### config.mk
export PLATFORM = asap7
export DESIGN_NAME = vcdemux
export DESIGN_NICKNAME = d
export VERILOG_FILES = /design/src/rtl/vcdemux_pkg.sv /design/src/rtl/vcdemux_vcfifo.sv /design/src/rtl/vcdemux.sv
export SDC_FILE = /design/constraint.sdc
export NUM_CORES = 1
export LEC_CHECK = 0
export BUFFER_PORTS_ARGS = -buffer_cell BUFx2_ASAP7_75t_R
export CELL_PAD_IN_SITES_DETAIL_PLACEMENT = 1
export CELL_PAD_IN_SITES_GLOBAL_PLACEMENT = 1
export CORE_MARGIN = 1.2
export CORE_UTILIZATION = 52
export CORNER = TC
export DETAILED_ROUTE_END_ITERATION = 6
export GPL_TIMING_DRIVEN = 0
export PLACE_DENSITY = 0.94
export SKIP_CTS_REPAIR_TIMING = 1
export SLEW_MARGIN = 10
export SYNTH_ARGS = -nofsm -noshare
export SYNTH_HDL_FRONTEND = slang
export SYNTH_SLANG_ARGS = --single-unit
### constraint.sdc
# times in ps, capacitances in fF
create_clock -name clk -period 705 [get_ports clk]
set_clock_uncertainty 5 [all_clocks]
set_input_delay 70.5 -clock clk [delete_from_list [all_inputs] [get_ports clk]]
set_output_delay 70.5 -clock clk [all_outputs]
set_load 2 [all_outputs]
### src/rtl/vcdemux_pkg.sv
// Shared constants for the receive-side VC demultiplexer: enables, VC geometry,
// flit width and default FIFO depth.
package vcdemux_pkg;

    localparam logic        ENABLE    = 1'b1;
    localparam logic        ENABLE_N  = 1'b0;

    localparam int unsigned NUM_VC    = 2;
    localparam int unsigned VC_W      = 1;

    localparam int unsigned FLIT_W    = 64;
    localparam int unsigned DEPTH_DEF = 4;

    // Pointer width for a power-of-two depth; never narrower than one bit.
    function automatic int unsigned ptr_w(input int unsigned depth);
        return (depth > 1) ? $clog2(depth) : 1;
    endfunction

endpackage

### src/rtl/vcdemux_vcfifo.sv
// Single-VC first-word-fall-through FIFO with registered credit pulse per dequeue.
// With VCDEMUX_OVF_EN defined it also keeps a sticky overflow flag.
module vcfifo
    import vcdemux_pkg::*;
#(
    parameter int unsigned DATA_WIDTH = FLIT_W,
    parameter int unsigned DEPTH      = DEPTH_DEF
) (
    input  logic                  clk,
    input  logic                  rst_,
    input  logic                  wr_en,
    input  logic [DATA_WIDTH-1:0] wr_data,
    input  logic                  rd_en,
    output logic                  valid,
    output logic [DATA_WIDTH-1:0] rd_data,
    output logic                  credit
`ifdef VCDEMUX_OVF_EN
    ,
    output logic                  ovf
`endif
);

    localparam int unsigned AW = ptr_w(DEPTH);
    localparam int unsigned CW = AW + 1;

    logic [DATA_WIDTH-1:0] mem_q [DEPTH];
    logic [DATA_WIDTH-1:0] mem_d [DEPTH];
    logic [AW-1:0]         wr_ptr_q, wr_ptr_d;
    logic [AW-1:0]         rd_ptr_q, rd_ptr_d;
    logic [CW-1:0]         cnt_q, cnt_d;
    logic                  credit_q, credit_d;
    logic                  full, empty, do_rd, do_wr;
`ifdef VCDEMUX_OVF_EN
    logic                  ovf_q, ovf_d;
`endif

    // A full FIFO still accepts a write when the head leaves on the same edge.
    always_comb begin
        full     = (cnt_q == CW'(DEPTH));
        empty    = (cnt_q == CW'(0));
        do_rd    = rd_en && !empty;
        do_wr    = wr_en && (!full || do_rd);
        mem_d    = mem_q;
        if (do_wr) begin
            mem_d[wr_ptr_q] = wr_data;
        end
        wr_ptr_d = do_wr ? (wr_ptr_q + AW'(1)) : wr_ptr_q;
        rd_ptr_d = do_rd ? (rd_ptr_q + AW'(1)) : rd_ptr_q;
        cnt_d    = cnt_q + CW'(do_wr) - CW'(do_rd);
        credit_d = do_rd ? ENABLE : ENABLE_N;
`ifdef VCDEMUX_OVF_EN
        ovf_d    = ovf_q | (wr_en && full && !do_rd);
`endif
    end

    always_ff @(posedge clk) begin
        mem_q <= mem_d;
        if (!rst_) begin
            wr_ptr_q <= '0;
            rd_ptr_q <= '0;
            cnt_q    <= '0;
            credit_q <= 1'b0;
`ifdef VCDEMUX_OVF_EN
            ovf_q    <= 1'b0;
`endif
        end else begin
            wr_ptr_q <= wr_ptr_d;
            rd_ptr_q <= rd_ptr_d;
            cnt_q    <= cnt_d;
            credit_q <= credit_d;
`ifdef VCDEMUX_OVF_EN
            ovf_q    <= ovf_d;
`endif
        end
    end

    // Head presentation comes only from stored state; zero when empty.
    always_comb begin
        valid   = !empty;
        rd_data = valid ? mem_q[rd_ptr_q] : '0;
        credit  = credit_q;
`ifdef VCDEMUX_OVF_EN
        ovf     = ovf_q;
`endif
    end

endmodule

### src/rtl/vcdemux.sv
// Router input-port VC demultiplexer: steers link flits into two per-VC FIFOs
// and returns per-VC credits. VCDEMUX_OVF_EN adds the sticky oovf flags.
module vcdemux
    import vcdemux_pkg::*;
#(
    parameter int unsigned DATA_WIDTH = FLIT_W,
    parameter int unsigned DEPTH      = DEPTH_DEF
) (
    input  logic                  clk,
    input  logic                  rst_,
    input  logic                  ivalid,
    input  logic [DATA_WIDTH-1:0] idata,
    input  logic [VC_W-1:0]       ivch,
    output logic                  ovalid0,
    output logic                  ovalid1,
    output logic [DATA_WIDTH-1:0] odata0,
    output logic [DATA_WIDTH-1:0] odata1,
    input  logic                  ird0,
    input  logic                  ird1,
    output logic [NUM_VC-1:0]     ocredit
`ifdef VCDEMUX_OVF_EN
    ,
    output logic [NUM_VC-1:0]     oovf
`endif
);

    logic wr_en0, wr_en1;

    always_comb begin
        wr_en0 = ivalid && (ivch == VC_W'(0));
        wr_en1 = ivalid && (ivch == VC_W'(1));
    end

    vcfifo #(
        .DATA_WIDTH (DATA_WIDTH),
        .DEPTH      (DEPTH)
    ) u_vc0 (
        .clk     (clk),
        .rst_    (rst_),
        .wr_en   (wr_en0),
        .wr_data (idata),
        .rd_en   (ird0),
        .valid   (ovalid0),
        .rd_data (odata0),
        .credit  (ocredit[0])
`ifdef VCDEMUX_OVF_EN
        ,
        .ovf     (oovf[0])
`endif
    );

    vcfifo #(
        .DATA_WIDTH (DATA_WIDTH),
        .DEPTH      (DEPTH)
    ) u_vc1 (
        .clk     (clk),
        .rst_    (rst_),
        .wr_en   (wr_en1),
        .wr_data (idata),
        .rd_en   (ird1),
        .valid   (ovalid1),
        .rd_data (odata1),
        .credit  (ocredit[1])
`ifdef VCDEMUX_OVF_EN
        ,
        .ovf     (oovf[1])
`endif
    );

endmodule
==> impl_metrics.ini <==
[clock_network]
cts_num_sinks = 528
root_buffer = BUFx8
path_clk_slew_ps = 19
htree_levels = 1
clk_latency_ps = 104
cts_buffers = 28
clockBufferDepth = 3
cts_tree = built

[floorplanning]
io_pins = 202
num_rows = 97
initial_utilization = 0.529
fp.dieW_um = 29.0
die_y_um = 29.0
dieArea_sq_um = 838
coreArea_sq_um = 693

[status]
status = finished, final reports clean

[synth]
synthArstFlopShare = 0
synth_common_cells = DFFHQNx1, INVx1, AO21x1
synth.yosys.warnings = 1
synth_cells = 2950
syn-cell-area_sq_um = 367
synth_top_area_share = 0.420
yosysTopAreaCell = DFFHQNx1
synth_area_leaders = DFFHQNx1, OA211x2, AO21x1, AND4x1, NAND2x1
yosysMostFrequentCell = DFFHQNx1
syn_area_per_cell_sq_um = 0.124
yosysSeqAreaShare = 0.420
synthFlopType = DFFHQNx1
synth_nets = 3022
synth-seq-cells = 528
synth_cell_types = 29

[sta]
finalCriticalPeriod_ps = 497
hold_ws_ps = 1.85
timing.setup.tns_ps = 0
setup_ws_ps = 208
tightest_slew_ps = 177
finalHoldViolCount = 0
period_share = 0.705
setup_viol = 0
rsz0062_at_grt = false
max_freq_ghz = 2.01
report.final.slew_viol_count = 0
relSlewSlack = 0.447

[global_route]
gr-total-overflow = 0
use_m4 = 0.0266
grt_pass1_wl_um = 15100
grt_max_degree = 25
grt_pass1_vias = 26900
grt.m3_usage = 0.314
grt-busiest-layer = M2
grt_util_m2 = 0.315
grt_usage = 0.141

[layout]
fin_nets = 3318
fin_util = 0.585
drive_gt1_frac = 0.373
areaGrowthSynthToFinish_pct = 10.6
final_area_sq_um = 406
diodes = 0

[routing]
vias = 28800
vias_per_cell = 8.20
firstDrtPassIters = 6
drt-total-wl_um = 10300
first_iter_violations = 674
ant_nets = 0
wl_per_cell_um = 2.95
route.detailed.drc = 0

[pwr]
worst_ir_drop_vdd_v = 0.00417
powerDensity_mw_per_mm2 = 9240
p_leak_nw = 364

[min_path]
hold_class = input port to flop

[placement]
gp_congestion = 0.598
place_area_sq_um = 388
dp_hpwl_um = 7490
pre_cts_ws_ps = 278
portBuffers = 199

[setup_path]
endpoint_kind = primary output
critPathRequiredTime_ps = 630
crit_path_start_kind = flop
path_class = flop to primary output
arrival_ps = 422
worst-path-max-fanout = 10

[job]
drv_cap = 0
through the flow:
stage | std cells | total power, mW
after CTS | 3443 | 3.73
after detailed placement | 3392 | 3.08
after floorplan | 2950 | 2.72
after global placement | 3392 | 3.04
after global routing | 3510 | 3.84
final | 3510 | 3.75
power by group:
part	switching (mW)	internal (mW)
Sequential	0.193	1.37
Clock	0.317	0.358
Combinational	0.743	0.765
per-layer routing:
layer  wire [um]  up-vias  part of all wire
M6             9        0           0.00087
M7             0        -                 0
M2          3510    16000              0.34
M1             -    10600                 -
M4          1220      226              0.12
M5           250        6             0.024
M3          5350     1944              0.52
cell families (layout without fill, tap and decap cells):
kind of cell | count (synthesis) | count (layout) | synth area share
AOI/OAI and AO/OA | 1042 | 1042 | 0.294
buffers and inverters | 689 | 1006 | 0.108
and+or+nand+nor | 681 | 681 | 0.174
DFF | 528 | 528 | 0.420
xor gates and xnor gates | 8 | 8 | 0.00350
adders and majority gates | 2 | 2 | 0.00111
layout make-up:
class                      count  area [sq um]
multi-input combinational   1733           173
buffer                       287          22.0
inverter                     402          17.6
sequential                   528           154
tap                          243          7.09
timing repair buffer         266          19.4
clock inverter                 6         0.525
fill                        4989           287
clock buffer                  45          11.9
worst max-delay path, cell delays in order, from the launching register on:
cell and delay, ps:
DFFHQNx1 52, BUFx2 40, BUFx2 57, BUFx2 55, NAND2x1 13, OA211x2 37, OA21x2 26, BUFx2 24
final timing paths:
check                           cells after the start  slack (ps)              start         endpoint
worst min register to register                      2          61    u_vc0.mem_q[63]  u_vc0.mem_q[63]
worst min-delay path                                2           2           idata[2]   u_vc1.mem_q[2]
worst max register to register                      8         282     u_vc0.cnt_q[0]   u_vc0.cnt_q[2]
worst max-delay path                                7         208  u_vc0.rd_ptr_q[0]       odata0[43]
cells in the final DEF, fill, tap and decap left out:
cell type    n
BUFx3       48
BUFx4        2
DFFHQNx1   528
BUFx4f       7
OR4x1        2
AND3x1      11
XNOR2x2      8
NAND2x1    258
NAND3x1      2
AND5x1       1
AO211x2      1
BUFx6f       2
BUFx2      500
OR2x2        2
OA21x2     136
OR3x1        4
OA211x2    259
AND2x2       9
BUFx16f     26
AOI211x1     1
INVx1      402
NOR2x2       1
FAx1         2
BUFx24       2
INVx6        2
AND4x1     260
AO32x1       1
BUFx10       8
AO21x2     199
BUFx8        3
AND2x4       1
INVx3        4
NOR2x1     130
AO21x1     315
AOI21x1    130
registers in the layout, indices dropped and copies added (netlist names), 2 cells and up:
name,flops
u_vc0.mem_q,256
u_vc1.cnt_q,3
u_vc0.wr_ptr_q,2
u_vc1.wr_ptr_q,2
u_vc1.mem_q,256
u_vc1.rd_ptr_q,2
u_vc0.rd_ptr_q,2
u_vc0.cnt_q,3
(Power assumes the default switching activity.)
